--- src/rtl/dh_modexp_if.sv ---
// Start/done handshake bundle for dh_modexp.
// The master drives the operands; the slave returns busy/done/r/err.
interface dh_modexp_if #(
    parameter int WIDTH = 32,
    parameter int EXP_W = 32
);
    logic             start;
    logic [WIDTH-1:0] g;
    logic [EXP_W-1:0] x;
    logic [WIDTH-1:0] p;
    logic             busy;
    logic             done;
    logic [WIDTH-1:0] r;
    logic             err;

    modport master (output start, g, x, p, input busy, done, r, err);
    modport slave  (input start, g, x, p, output busy, done, r, err);
endinterface

--- src/rtl/dh_modexp.sv ---
// dh_modexp: r = g^x mod p using left-to-right square-and-multiply on a bit-serial modular multiplier.
// Optional macro DH_SKIP_ZERO_MUL_EN skips the multiply pass for zero exponent bits (not constant-time).
module dh_modexp #(
    parameter int WIDTH = 32,
    parameter int EXP_W = 32
) (
    input logic        clk,
    input logic        rst,
    dh_modexp_if.slave bus
);
    localparam int CW = $clog2(WIDTH);
    localparam int IW = $clog2(EXP_W);
    localparam logic [CW-1:0]    CNT_LAST = CW'(WIDTH - 1);
    localparam logic [IW-1:0]    IDX_TOP  = IW'(EXP_W - 1);
    localparam logic [WIDTH-1:0] ONE      = WIDTH'(1);
    localparam logic [WIDTH-1:0] TWO      = WIDTH'(2);

    typedef enum logic [2:0] {IDLE, PRE, SQR, MUL, FIN} state_t;

    state_t           state;
    logic [EXP_W-1:0] xr;
    logic [WIDTH-1:0] pr;
    logic [WIDTH-1:0] gm;
    logic [WIDTH-1:0] acc;
    logic [WIDTH-1:0] ma;
    logic [WIDTH-1:0] mb;
    logic [WIDTH-1:0] mm;
    logic [WIDTH-1:0] r_q;
    logic [CW-1:0]    cnt;
    logic [IW-1:0]    idx;
    logic             busy_q;
    logic             done_q;
    logic             err_q;

    logic [WIDTH+1:0] pext;
    logic [WIDTH+1:0] dbl;
    logic [WIDTH+1:0] sum;
    logic [WIDTH-1:0] step;
    logic [WIDTH-1:0] mul_res;

    // One interleaved step: mm stays below p, so each reduction needs only one subtract.
    always_comb begin
        pext = {2'b00, pr};
        dbl  = {1'b0, mm, 1'b0};
        if (dbl >= pext) dbl = dbl - pext;
        sum = dbl + (ma[WIDTH-1] ? {2'b00, mb} : '0);
        if (sum >= pext) sum = sum - pext;
        step = WIDTH'(sum);
    end

    assign mul_res = xr[idx] ? step : acc;

    assign bus.busy = busy_q;
    assign bus.done = done_q;
    assign bus.r    = r_q;
    assign bus.err  = err_q;

    always_ff @(posedge clk or negedge rst) begin
        if (!rst) begin
            state  <= IDLE;
            xr     <= '0;
            pr     <= '0;
            gm     <= '0;
            acc    <= '0;
            ma     <= '0;
            mb     <= '0;
            mm     <= '0;
            r_q    <= ONE;
            cnt    <= '0;
            idx    <= '0;
            busy_q <= 1'b0;
            done_q <= 1'b0;
            err_q  <= 1'b0;
        end else begin
            case (state)
                IDLE: begin
                    done_q <= 1'b0;
                    if (bus.start) begin
                        busy_q <= 1'b1;
                        xr     <= bus.x;
                        pr     <= bus.p;
                        ma     <= bus.g;
                        mb     <= ONE;
                        mm     <= '0;
                        cnt    <= '0;
                        idx    <= IDX_TOP;
                        if (bus.p < TWO) begin
                            r_q   <= '0;
                            err_q <= 1'b1;
                            state <= FIN;
                        end else begin
                            err_q <= 1'b0;
                            state <= PRE;
                        end
                    end
                end
                PRE: begin
                    cnt <= cnt + 1'b1;
                    ma  <= ma << 1;
                    mm  <= step;
                    if (cnt == CNT_LAST) begin
                        gm    <= step;
                        acc   <= ONE;
                        cnt   <= '0;
                        ma    <= ONE;
                        mb    <= ONE;
                        mm    <= '0;
                        state <= SQR;
                    end
                end
                SQR: begin
                    cnt <= cnt + 1'b1;
                    ma  <= ma << 1;
                    mm  <= step;
                    if (cnt == CNT_LAST) begin
                        acc <= step;
                        cnt <= '0;
                        mm  <= '0;
`ifdef DH_SKIP_ZERO_MUL_EN
                        if (!xr[idx]) begin
                            if (idx == '0) begin
                                state <= FIN;
                            end else begin
                                idx   <= idx - 1'b1;
                                ma    <= step;
                                mb    <= step;
                                state <= SQR;
                            end
                        end else begin
                            ma    <= step;
                            mb    <= gm;
                            state <= MUL;
                        end
`else
                        ma    <= step;
                        mb    <= gm;
                        state <= MUL;
`endif
                    end
                end
                MUL: begin
                    cnt <= cnt + 1'b1;
                    ma  <= ma << 1;
                    mm  <= step;
                    // The product is always computed; a zero exponent bit just discards it.
                    if (cnt == CNT_LAST) begin
                        acc <= mul_res;
                        cnt <= '0;
                        mm  <= '0;
                        if (idx == '0) begin
                            state <= FIN;
                        end else begin
                            idx   <= idx - 1'b1;
                            ma    <= mul_res;
                            mb    <= mul_res;
                            state <= SQR;
                        end
                    end
                end
                FIN: begin
                    if (!err_q) r_q <= acc;
                    done_q <= 1'b1;
                    busy_q <= 1'b0;
                    state  <= IDLE;
                end
                default: state <= IDLE;
            endcase
        end
    end
endmodule
--- src/flat_wrapper.sv ---
// flat-port wrapper written by rule: the top's interface ports become plain ports
module dh_modexp_flat 
#(
    parameter int WIDTH = 32,
    parameter int EXP_W = 32
)
  (clk, rst, bus_start, bus_g, bus_x, bus_p, bus_busy, bus_done, bus_r, bus_err);
  dh_modexp_if #(.WIDTH(WIDTH), .EXP_W(EXP_W)) bus_i ();
  input logic clk;
  input logic rst;
  input wire logic [$bits(bus_i.start)-1:0] bus_start;
  input wire logic [$bits(bus_i.g)-1:0] bus_g;
  input wire logic [$bits(bus_i.x)-1:0] bus_x;
  input wire logic [$bits(bus_i.p)-1:0] bus_p;
  output wire logic [$bits(bus_i.busy)-1:0] bus_busy;
  output wire logic [$bits(bus_i.done)-1:0] bus_done;
  output wire logic [$bits(bus_i.r)-1:0] bus_r;
  output wire logic [$bits(bus_i.err)-1:0] bus_err;
  assign bus_i.start = bus_start;
  assign bus_i.g = bus_g;
  assign bus_i.x = bus_x;
  assign bus_i.p = bus_p;
  assign bus_busy = bus_i.busy;
  assign bus_done = bus_i.done;
  assign bus_r = bus_i.r;
  assign bus_err = bus_i.err;
  dh_modexp #(.WIDTH(WIDTH), .EXP_W(EXP_W)) u_core (.clk(clk), .rst(rst), .bus(bus_i));
endmodule
--- config.mk ---
export PLATFORM = ihp-sg13g2
export DESIGN_NAME = dh_modexp_flat
export DESIGN_NICKNAME = d
export VERILOG_FILES = /design/src/rtl/dh_modexp_if.sv /design/src/rtl/dh_modexp.sv /design/src/flat_wrapper.sv
export SDC_FILE = /design/constraint.sdc
export NUM_CORES = 1
export LEC_CHECK = 0
export BUFFER_PORTS_ARGS = -buffer_cell sg13g2_buf_2
export CORE_MARGIN = 22
export CORE_UTILIZATION = 48
export CTS_CLUSTER_DIAMETER = 40
export DETAILED_ROUTE_END_ITERATION = 7
export HOLD_SLACK_MARGIN = 0.03
export PLACE_DENSITY = 0.66
export RECOVER_POWER = 100
export SETUP_SLACK_MARGIN = 0.3
export SLEW_MARGIN = 20
export SYNTH_ARGS = -nofsm -noshare
export SYNTH_HDL_FRONTEND = slang
export SYNTH_SLANG_ARGS = --single-unit
--- constraint.sdc ---
create_clock -name clk -period 7.1 [get_ports clk]
set_input_delay 1.065 -clock clk [delete_from_list [all_inputs] [get_ports clk]]
set_output_delay 1.065 -clock clk [all_outputs]
set_load 0.005 [all_outputs]
### After elaboration in Yosys (flattened, before gate mapping)

Index checks and enable logic that the tools add are counted.

| storage, ports and cells | value |
|---|---|
| word-level logic and storage cells | 99 |
| bits of input ports | 99 |
| register bits after elaboration | 272 |
| output and inout bits | 35 |

| cells by class | value |
|---|---|
| $add $sub $neg | 5 |
| equal/unequal tests | 12 |
| muxes and demuxes | 46 |
| reduce and logical (&&, ||, !) cells | 18 |
| $lt $le $gt $ge | 4 |

Operators by type and width:

| kind | count |
|---|---|
| $mux 32 | 20 |
| $pmux 32 s4 | 2 |
| $pmux 32 s2 | 2 |
| $pmux 32 s3 | 1 |
| $add 34x32->34 | 1 |
| $ge 34x32->1 | 1 |
| $mux 34 | 1 |
| $sub 33x32->34 | 1 |
| $ge 33x32->1 | 1 |
| $lt 32x2->1 const B | 1 |
| $sub 32x32->32 | 1 |
| $mux 5 | 5 |
| $pmux 5 s2 | 2 |
| $mux 3 | 6 |
| $reduce_and 4->1 | 4 |
| $pmux 3 s4 | 1 |
| $reduce_and 2->1 | 5 |
| $ne 2x1->1 const B | 4 |
| $eq 3x2->1 const B | 2 |
| $lt 5x6->1 const B | 1 |
| $ne 2x2->1 const B | 3 |
| $reduce_and 6->1 | 1 |
| $reduce_bool 2->1 | 3 |
| $add 5x1->5 const B | 1 |
| 12 further kinds | 15 |

### Depth between registers and ports, before layout

Gate-level depths: netlist (run 1).

| depth | value |
|---|---|
| depth after elaboration | 9 |
| mapped depth | 48 |
| gate-level depth less buffers | 29 |

### Least setup slack after synthesis (run 1)

No wires, ideal clock.

| path | value |
|---|---|
| kind | flip-flop to flip-flop |
| start | reg u_core.pr[4] |
| end | reg u_core.ma[22] |
| setup time | 126 ps |
| path slack | 1950 ps |
| cell stages (with the launch flop) | 44 |
| clock period less this slack | 5150 ps |
| required time | 6974 ps |
| path buffers | 14 |
| arrival time | 5023 ps |
| path through | dfrbpq_1 -> buf_16 -> nand2b_2 -> a221oi_1 -> or4_2 -> buf_8 -> a21o_2 -> buf_8 -> o21ai_1 -> buf_4 -> a221oi_1 -> xnor2_1 -> buf_1 -> mux2_1 -> a221oi_1 -> buf_2 -> or3_2 -> buf_8 -> (+8 left out) -> a22oi_1 -> buf_2 -> a221oi_1 -> buf_4 -> a221oi_1 -> buf_2 -> nor4_1 -> nor4_2 -> a22oi_1 -> o21ai_1 -> buf_8 -> and2_2 -> buf_8 -> buf_16 -> nand3_1 -> xnor2_1 -> a221oi_1 -> a21oi_1 |

| between the ends | value |
|---|---|
| word-level cells in the longest chain between the ends | 9 |

RTL lines:

| item | RTL line | source |
|---|---|---|
| start: declaration | dh_modexp.sv:22 | `logic [WIDTH-1:0] pr;` |
| start signal: assignment | dh_modexp.sv:81 | `pr <= bus.p;` |
| $sub 33x32->34 / $ge 33x32->1 (equally long branches) | dh_modexp.sv:45 | `if (dbl >= pext) dbl = dbl - pext;` |
| $mux 34 | dh_modexp.sv:45 |  |
| $add 34x32->34 | dh_modexp.sv:46 | `sum = dbl + (ma[WIDTH-1] ? {2'b00, mb} : '0);` |
| $sub 32x32->32 / $ge 34x32->1 (equally long branches) | dh_modexp.sv:47 | `if (sum >= pext) sum = sum - pext;` |
| $mux 32 * | dh_modexp.sv:47 |  |
| $mux 32 | dh_modexp.sv:51 | `assign mul_res = xr[idx] ? step : acc;` |
| $mux 32 | dh_modexp.sv:150 | `if (idx == '0) begin` |
| $mux 32 | dh_modexp.sv:146 | `if (cnt == CNT_LAST) begin` |
| $pmux 32 s4 * | dh_modexp.sv:75 | `case (state)` |
| end signal: assignment | dh_modexp.sv:82 | `ma <= bus.g;` |
| end signal: assignment | dh_modexp.sv:143 | `ma <= ma << 1;` |
| end signal: assignment | dh_modexp.sv:154 | `ma <= mul_res;` |
| end: declaration | dh_modexp.sv:25 | `logic [WIDTH-1:0] ma;` |

Every way passes the cells marked *; elsewhere a longest branch is shown, timed or not.
A chain may end at the register's enable or synchronous reset.

### Worst setup path in the final report (run 1)

| path | value |
|---|---|
| start | reg u_core.pr[6] |
| end | reg u_core.mm[27] |

| between the ends | value |
|---|---|
| word-level cells in the longest chain between the ends | 7 |

RTL lines:

| item | RTL line | source |
|---|---|---|
| $sub 33x32->34 / $ge 33x32->1 (equally long branches) | dh_modexp.sv:45 |  |
| $mux 34 | dh_modexp.sv:45 |  |
| $add 34x32->34 | dh_modexp.sv:46 |  |
| $sub 32x32->32 / $ge 34x32->1 (equally long branches) | dh_modexp.sv:47 |  |
| $mux 32 * | dh_modexp.sv:47 |  |
| $mux 32 * | dh_modexp.sv:101, dh_modexp.sv:115, dh_modexp.sv:146 |  |
| $pmux 32 s2 * | dh_modexp.sv:75 |  |
| end signal: assignment | dh_modexp.sv:100 | `mm <= step;` |
| end signal: assignment | dh_modexp.sv:114 | `mm <= step;` |
| end signal: assignment | dh_modexp.sv:144 | `mm <= step;` |
| end: declaration | dh_modexp.sv:27 | `logic [WIDTH-1:0] mm;` |

Marks and branches as above.

==> out/qor.csv, run 1 <==
metric,value,unit
Seq cells post-synth,272,
CP Class,register to register,
FF-to-FF setup slack,620,ps
# IOs,134,
Core Area,0.08083,mm²
r2r endpoint,u_core.mm[27],
drt total wl,98030,µm
via/cell ratio,7.063,
HP Class,register to register,
setup TNS,0,ps
prevailing post-synth register cell,dfrbpq_1,
Rel. slew slack,66.86,%
post-synth cell types,45,
clock buffer depth,3,
die height,329.4,µm
initial drt markers,1730,
count of final hold-check violations,0,
depth of the worst register-to-register path,39,
post-synthesis xor/xnor area fraction,5.645,%
total CTS buffers,74,
clock slew at reported path FFs,20,ps
Arrival @ worst endpoint,6670,ps
post-synthesis cell area,0.03909,mm²
crit-path max cell delay,300,ps
most frequent cells after synthesis,"nand2_1 (365), o21ai_1 (322), dfrbpq_1 (272), buf_1 (216), nor2_1 (192)",
Finished Layout Cells,3133,
syn nets,2967,
unrepaired setup endpoints after global routing,false,
Die Wd,329.4,µm
Cell Rows,75,
Crit-path slowest cell,a21o_1,
grt total ovfl,0,
Worst EP required,7290,ps
routed length on Metal2,46200,µm
count of buffers from port buffering,133,
vias in the first global route,21073,
Area Overhead vs Synth,12.41,%
most area-consuming cells after synthesis,"dfrbpq_1 (34%), o21ai_1 (7.5%), nand2_1 (6.8%)",
"Slew Viols, Final",0,
RePlAce Congestion,0.5453,
DP HPWL,78100,µm
violated checks,max-fanout violations,
Worst Hold Launch,u_core.gm[1],
Tightest Pin Transition,831.0,ps
share of layout cells above drive strength 1,8.363,%
largest family of logic cells by synthesized area,simple AND/OR/NAND/NOR gates,
max_cap viols,0,
clk_skew,10.31,ps
"Clk Latency, worst-skew pair",320,ps
f_max,154.3,MHz
Worst Path Max Fanout,8,
wire per inst,31.29,µm
Layout Nets,3192,
antenna cells,0,
Hold Crit Depth,2,
Die ar.,0.1085,mm²
"area leader, netlist",dfrbpq_1,
CP dominant cell by count,a221oi_1,
Root Buffer,buf_16,
WL Metal4,5978,µm
All-Layer GR Usage,11.58,%
Sink Count,272,
simple-gate share of the synthesized area,25.11,%
max-fanout violation count,1,
Final Critical Period,6480,ps
Initial Util,48.36,%
fill count,4568,
placed cells,2948,
CTS tree,built,
mux share of post-synthesis cell area,4.647,%
Well Taps,0,
crit path capture type,register,
antenna violations before repair,1,
status,"finished, violations left",
Worst Hold End,u_core.gm[1],
DRT antenna net count,0,
startpoint types,register,
Setup-failing EPs final,0,
Compound-Gate Fraction of Synth Area,20.33,%
synthesized area per cell,13.63,µm²
Metal3 WL,45680,µm
register area share after synthesis,34.09,%
Top Layer Used,Metal5,
cts hold-fix bufs,0,
global-route wire length before repair,148000,µm
H-tree Lvls,4,
"count leader, synth",nand2_1,
Detailed Routing Iterations Pass 1,5,
Tcrit/Tclk final,91.27,%
DRC Markers,0,
Cells after Synth,2868,
worst r2r src,u_core.pr[6],
top-area cell type share of the netlist area,34.09,%
largest net degree at the start of global routing,17,
Vias,22128,
Synth Warn #,1,
[state kept, by name, indices dropped and copies added, names as in the netlist]
name             cells
u_core.acc          32
u_core.bus.busy      1
u_core.bus.done      1
u_core.bus.err       1
u_core.bus.r        32
u_core.cnt           5
u_core.gm           32
u_core.idx           5
u_core.ma           32
u_core.mb           32
u_core.mm           32
u_core.pr           32
u_core.state         3
u_core.xr           32
[through the flow]
| stage | util [%] | hold slack (ps) | instance area, µm² | setup WS [ps] |
|---|---|---|---|---|
| 2_1_floorplan | - | 262.5 | 39090 | 1950 |
| 3_3_place_gp | 48.45 | 271.7 | 39160 | 90.57 |
| 3_5_place_dp | 48.45 | 276.2 | 39160 | -154.4 |
| 4_1_cts | 53.83 | 282.6 | 43510 | 409.0 |
| 5_1_grt | 54.36 | 293.1 | 43940 | 142.8 |
| 6_report | 54.36 | 282.1 | 43940 | 619.7 |
[worst max-delay path: cells and delay by family, from the launching register on]
kind,cells,cell delay [ps]
AO/OA/AOI/OAI,16,2870
flip-flops,1,180
AND/OR/NAND/NOR,9,1270
multiplexers,1,210
buffers and inverters,11,1600
XOR/XNOR,2,190
[per-layer routing]
layer | up-vias | GRT usage [%]
Metal1 | 10674 | -
Metal2 | 10433 | 27.40
Metal3 | 998 | 19.27
Metal4 | 23 | 0.5066
Metal5 | - | 0
[worst max-delay path by stage]
stage | startpoint | end | slack (ps) | cells past startpoint
2_1_floorplan | u_core.pr[4] | u_core.ma[22] | 1950 | 43
3_3_place_gp | u_core.mm[25] | u_core.ma[27] | 90 | 31
3_5_place_dp | u_core.mm[25] | u_core.ma[27] | -150 | 31
4_1_cts | u_core.pr[6] | u_core.mb[27] | 410 | 35
5_1_grt | u_core.mm[0] | u_core.ma[1] | 140 | 36
6_report | u_core.pr[6] | u_core.mm[27] | 620 | 39
[placed cells by master (no fill, tap or decap), types with 15 or more instances in the layout]
| cell | count |
|---|---|
| a21o_1 | 71 |
| a21oi_1 | 152 |
| a221oi_1 | 119 |
| a22oi_1 | 81 |
| and2_1 | 43 |
| and3_1 | 26 |
| buf_1 | 366 |
| buf_16 | 86 |
| buf_2 | 109 |
| dfrbpq_1 | 272 |
| inv_1 | 154 |
| mux2_1 | 78 |
| nand2_1 | 365 |
| nand2b_1 | 91 |
| nand3_1 | 83 |
| nand4_1 | 55 |
| nor2_1 | 192 |
| nor2b_1 | 30 |
| nor3_1 | 85 |
| nor4_1 | 38 |
| o21ai_1 | 322 |
| or2_1 | 25 |
| or3_1 | 18 |
| or4_1 | 15 |
| xnor2_1 | 119 |
| xor2_1 | 33 |
[area by class of cell]
type | instances | area [µm²] | share of cell area (%)
Multi-Input combinational cell | 2116 | 21820 | 49.66
Sequential cell | 272 | 13330 | 30.33
Clock buffer | 93 | 4066 | 9.254
Timing Repair Buffer | 480 | 3736 | 8.502
Inverter | 149 | 825.6 | 1.879
Clock inverter | 23 | 165.1 | 0.3758
[logic make-up after synthesis]
kind of cell    count (synthesis)
buf+inv                       480
xor+xnor                      152
simple gates                 1121
mux                            89
flops                         272
compound gates                754
[repair_timing]
item                                    4_1_cts  5_1_grt
endpoints found under the setup margin      149      153
endpoints found under the hold margin         0        0
cloned                                        0        0
setup buffers                                 8       61
pin swaps                                     4       33
resized for setup                             1       12
Power of run 1 is left out: the tool's default activity adds up to more than one toggle a clock period on the data nets, which glitch-free logic cannot reach.
==> inputs of run 2 (changes only) <==
PLACE_DENSITY = 0.78   (was 0.66)
RECOVER_POWER = 25   (was 100)
==> run 2 against run 1 <==
The run now ends clean. Maximum frequency about the same. Clock skew shrank 1.4 ps. Design area down 1.8%. Register-to-register slack barely moved. Hold slack improved by 2.0 ps. Global-route usage shrank 0.24 points. Critical path depth down 3. Count of clock-buffer cells in the layout down 5. Sequential share of layout area is 0.56 points higher. Cell count fell by 1.8%. Sequential cell count unchanged. Setup slack got worse by 2.6 ps.
==> out/qor.csv, run 2 (same netlist as run 1, synthesis figures left out) <==
metric,value,unit
Rel. slew slack,75.90,%
most frequent cells in the layout,"nand2_1 (365), buf_1 (324), o21ai_1 (322), dfrbpq_1 (272), nor2_1 (192)",
H-tree Lvls,3,
CTS tree,built,
HP Class,register to register,
Tcrit/Tclk final,91.31,%
Die ar.,0.1085,mm²
Area after DPL,0.03905,mm²
"commonest non-fill, non-tap cell in the layout",nand2_1,
grt total ovfl,0,
Die Wd,329.4,µm
share of layout cells above drive strength 1,8.125,%
Root Buffer,buf_16,
setup TNS,0,ps
RePlAce Congestion,0.5698,
Tightest Pin Transition,604.3,ps
Cell Rows,75,
Well Taps,0,
wire per inst,31.75,µm
clock slew at reported path FFs,20,ps
Sink Count,272,
Setup-failing EPs final,0,
CP Class,register to register,
Area Overhead vs Synth,10.38,%
antenna cells,0,
DRT antenna net count,0,
via/cell ratio,7.290,
vias in the first global route,20747,
crit-path max cell delay,380,ps
crit path capture type,register,
Crit path max-delay family,simple AND/OR/NAND/NOR gates,
cts hold-fix bufs,0,
"Slew Viols, Final",0,
Arrival @ worst endpoint,6630,ps
clk_skew,8.885,ps
Layout Nets,3137,
status,"finished, final reports clean",
"Clk Latency, worst-skew pair",280,ps
total CTS buffers,62,
Core Area,0.08083,mm²
CP dominant cell by count,buf_1,
die height,329.4,µm
largest net degree at the start of global routing,9,
antenna violations before repair,0,
Detailed Routing Iterations Pass 1,5,
Buffers & Inverters on Critical Path,8,
cts repair resizes,0,
max_cap viols,0,
Crit-path slowest cell,mux4_1,
# IOs,134,
count of final hold-check violations,0,
startpoint types,register,
dpl ws,232.7,ps
DRC Markers,0,
unrepaired setup endpoints after global routing,false,
initial drt markers,1907,
final worst setup slack,617.1,ps
drt total wl,97680,µm
Vias,22432,
f_max,154.3,MHz
Worst Path Max Fanout,8,
clock buffer depth,3,
Initial Util,48.36,%
Final Critical Period,6483,ps
post-layout instance area,0.04314,mm²
All-Layer GR Usage,11.35,%
Worst EP required,7250,ps
count of buffers from port buffering,133,
global-route wire length before repair,146100,µm
fill count,4438,
DP HPWL,77520,µm
max-fanout violation count,0,
Finished Core Util,53.38,%
[run 2: cell types whose count changed in the layout (fill, tap and decap cells not counted), moves of 3 or more]
cell	change
buf_1	-42
inv_1	-7
buf_16	-12
inv_4	-3
buf_8	+6
[run 2: layer usage]
| metal | wire, µm | up-vias | GRT usage, % |
|---|---|---|---|
| Metal5 | 100 | - | 0 |
| Metal4 | 9171 | 15 | 1.207 |
| Metal3 | 43880 | 1323 | 18.19 |
| Metal2 | 44530 | 10531 | 27.00 |
| Metal1 | - | 10563 | - |
[run 2: area by class of cell]
type	count	area, µm²	area share (%)
clock buffer	88	3687	8.545
clock inverter	15	108.9	0.2523
inverter	149	825.6	1.913
multi-input combinational	2116	21790	50.49
sequential	272	13330	30.88
timing repair buffer	437	3413	7.910
[run 2: path summary, 6_finish.rpt]
kind | end | cells past startpoint | startpoint | slack, ps
max in group asynchronous | u_core.pr[2] | 7 | rst | 4590
worst min-delay path | u_core.bus.r[4] | 2 | u_core.bus.r[4] | 280
worst min register to register | u_core.bus.r[4] | 2 | u_core.bus.r[4] | 280
worst max register to register | u_core.ma[24] | 36 | u_core.mm[21] | 620
worst max-delay path | u_core.ma[24] | 36 | u_core.mm[21] | 620
min in group asynchronous | u_core.bus.r[19] | 2 | rst | 1240
[run 2: metrics by stage]
step           cells  hold WS, ps
4_1_cts         3037        284.4
5_1_grt         3077        294.5
2_1_floorplan   2868        262.5
3_5_place_dp    2931        274.9
3_3_place_gp    2931        272.6
6_report        3077        284.1
[run 2: what timing repair did]
action | 4_1_cts | 5_1_grt
setup endpoints to repair | 5 | 154
hold endpoints to repair | 0 | 0
setup buffers | 3 | 40
pin swaps | 1 | 17
gates cloned | 0 | 0
[run 2: worst min-delay path: stages (launching register included)]
cell and delay, ps:
dfrbpq_1 170, nand2_1 40, o21ai_1 40
Power of run 2 is left out for the same reason.
==> inputs of run 3 (changes only) <==
--- a/config.mk
+++ b/config.mk
@@ -13,3 +13,3 @@
 export HOLD_SLACK_MARGIN = 0.03
-export PLACE_DENSITY = 0.78
+export PLACE_DENSITY_LB_ADDON = 0.25
 export RECOVER_POWER = 25
==> constraint.sdc (replaced) <==
create_clock -name clk -period 7.1 [get_ports clk]
set_input_delay 0 -clock clk [delete_from_list [all_inputs] [get_ports clk]]
set_output_delay 0 -clock clk [all_outputs]
set_load 0.005 [all_outputs]
==> run 3 against run 2 <==
Wire length up 1.2%. Core utilization up 1.7 points. Setup slack better by 100 ps. Design area up 3.1%. Global-route usage is 0.26 points higher. Hold slack got worse by 200 ps. Clock skew decreased by 1.2 ps. First-iteration DRC count shrank 21%. Die area stayed put. Critical endpoint is now u_core.mb[14]. Largest cell class unchanged.
==> out/qor.csv, run 3 (same netlist as run 1, synthesis figures left out) <==
metric,value,unit
status,"finished, final reports clean",
f_max,156.7,MHz
Worst Path Max Fanout,8,
Worst EP required,7250,ps
die height,329.4,µm
clk_skew,7.722,ps
Root Buffer,buf_16,
Vias,22079,
Tightest Pin Transition,724.6,ps
Sink Count,272,
Detailed Routing Iterations Pass 1,5,
max_cap viols,0,
RePlAce Congestion,0.5478,
Buffers & Inverters on Critical Path,9,
DRT antenna net count,0,
Setup-failing EPs final,0,
share of layout cells above drive strength 1,7.927,%
max-fanout violation count,0,
CP Class,register to register,
Crit-path slowest cell,a221oi_1,
global-route wire length before repair,149100,µm
clock slew at reported path FFs,20,ps
"commonest non-fill, non-tap cell in the layout",nand2_1,
CP dominant cell by count,o21ai_1,
Core Area,0.08083,mm²
"Slew Viols, Final",0,
Die Wd,329.4,µm
Well Taps,0,
crit path capture type,register,
Hold Worst Slack,80.27,ps
setup TNS,0,ps
All-Layer GR Usage,11.61,%
Die ar.,0.1085,mm²
most frequent cells in the layout,"nand2_1 (365), buf_1 (328), o21ai_1 (322), dfrbpq_1 (272), nor2_1 (191)",
"Clk Latency, worst-skew pair",290,ps
via/cell ratio,6.945,
Final Critical Period,6382,ps
CTS tree,built,
Area Overhead vs Synth,13.80,%
Rel. slew slack,71.10,%
DRC Markers,0,
DP HPWL,77390,µm
Arrival @ worst endpoint,6530,ps
vias in the first global route,21280,
antenna cells,0,
Initial Util,48.36,%
HP Class,input pin to register,
Crit path max-delay family,compound AO/OA/AOI/OAI gates,
unrepaired setup endpoints after global routing,false,
# IOs,134,
Cell Rows,75,
total CTS buffers,62,
drt total wl,98860,µm
wire per inst,31.10,µm
largest net degree at the start of global routing,9,
count of final hold-check violations,0,
H-tree Lvls,3,
initial drt markers,1516,
startpoint types,register,
antenna violations before repair,1,
count of buffers from port buffering,133,
Tcrit/Tclk final,89.89,%
Layout Nets,3237,
grt total ovfl,0,
crit-path max cell delay,280,ps
clock buffer depth,3,
[run 3: cell count changes in the layout (fill, tap and decap cells not counted), moves of 3 or more]
cell           change
dlygate4sd3_1     +93
buf_1              +4
buf_16             -4
inv_1              +7
buf_8              -8
buf_4              +3
inv_2              +6
[run 3: layout make-up]
type	instances	area, µm²
multi-input cells	2116	21810
inverters	149	825.6
clock inverters	29	201.4
flip-flops and latches	272	13330
clock buffers	76	3317
repair buffers	537	5004
fillers	4467	36350
[run 3: worst paths after layout]
| kind | from | to | slack, ps | cells past startpoint |
|---|---|---|---|---|
| min in group asynchronous | rst | u_core.mm[29] | 450 | 2 |
| hold / removal | bus_g[6] | u_core.ma[6] | 80 | 4 |
| setup reg to reg | u_core.pr[24] | u_core.mb[14] | 720 | 38 |
| max in group asynchronous | rst | u_core.gm[7] | 4960 | 9 |
| setup / recovery | u_core.pr[24] | u_core.mb[14] | 720 | 38 |
| hold reg to reg | u_core.gm[4] | u_core.gm[4] | 280 | 2 |
[run 3: metrics by stage]
stage          setup slack [ps]  instances  instance area [µm²]  utilization (%)
2_1_floorplan              1950       2868                39090                -
3_3_place_gp              117.4       2928                39020            48.28
3_5_place_dp             -98.63       2928                39020            48.28
4_1_cts                   314.2       3132                44130            54.60
5_1_grt                   280.1       3179                44480            55.03
6_report                  717.6       3179                44480            55.03
[run 3: per-layer routing]
metal | up-vias | wire (µm) | global-route usage (%) | part of all wire, %
Metal3 | 825 | 46640 | 19.61 | 47
Metal2 | 10479 | 47060 | 27.33 | 48
Metal4 | 20 | 5023 | 0.2652 | 5.1
Metal5 | - | 139 | 0 | 0.14
Metal1 | 10755 | - | - | -
[run 3: timing repair]
item | in CTS | in global routing
endpoints found under the setup margin | 130 | 153
resized for setup | 0 | 5
setup buffers | 6 | 47
hold endpoints to repair | 99 | 0
pin swaps | 4 | 25
hold buffers | 93 | 0
[run 3: tightest hold or removal path, stage by stage]
cell      delay (ps)
buf_2             50
a21o_1           110
a221oi_1          50
a22oi_1           70
Power of run 3 is left out for the same reason.
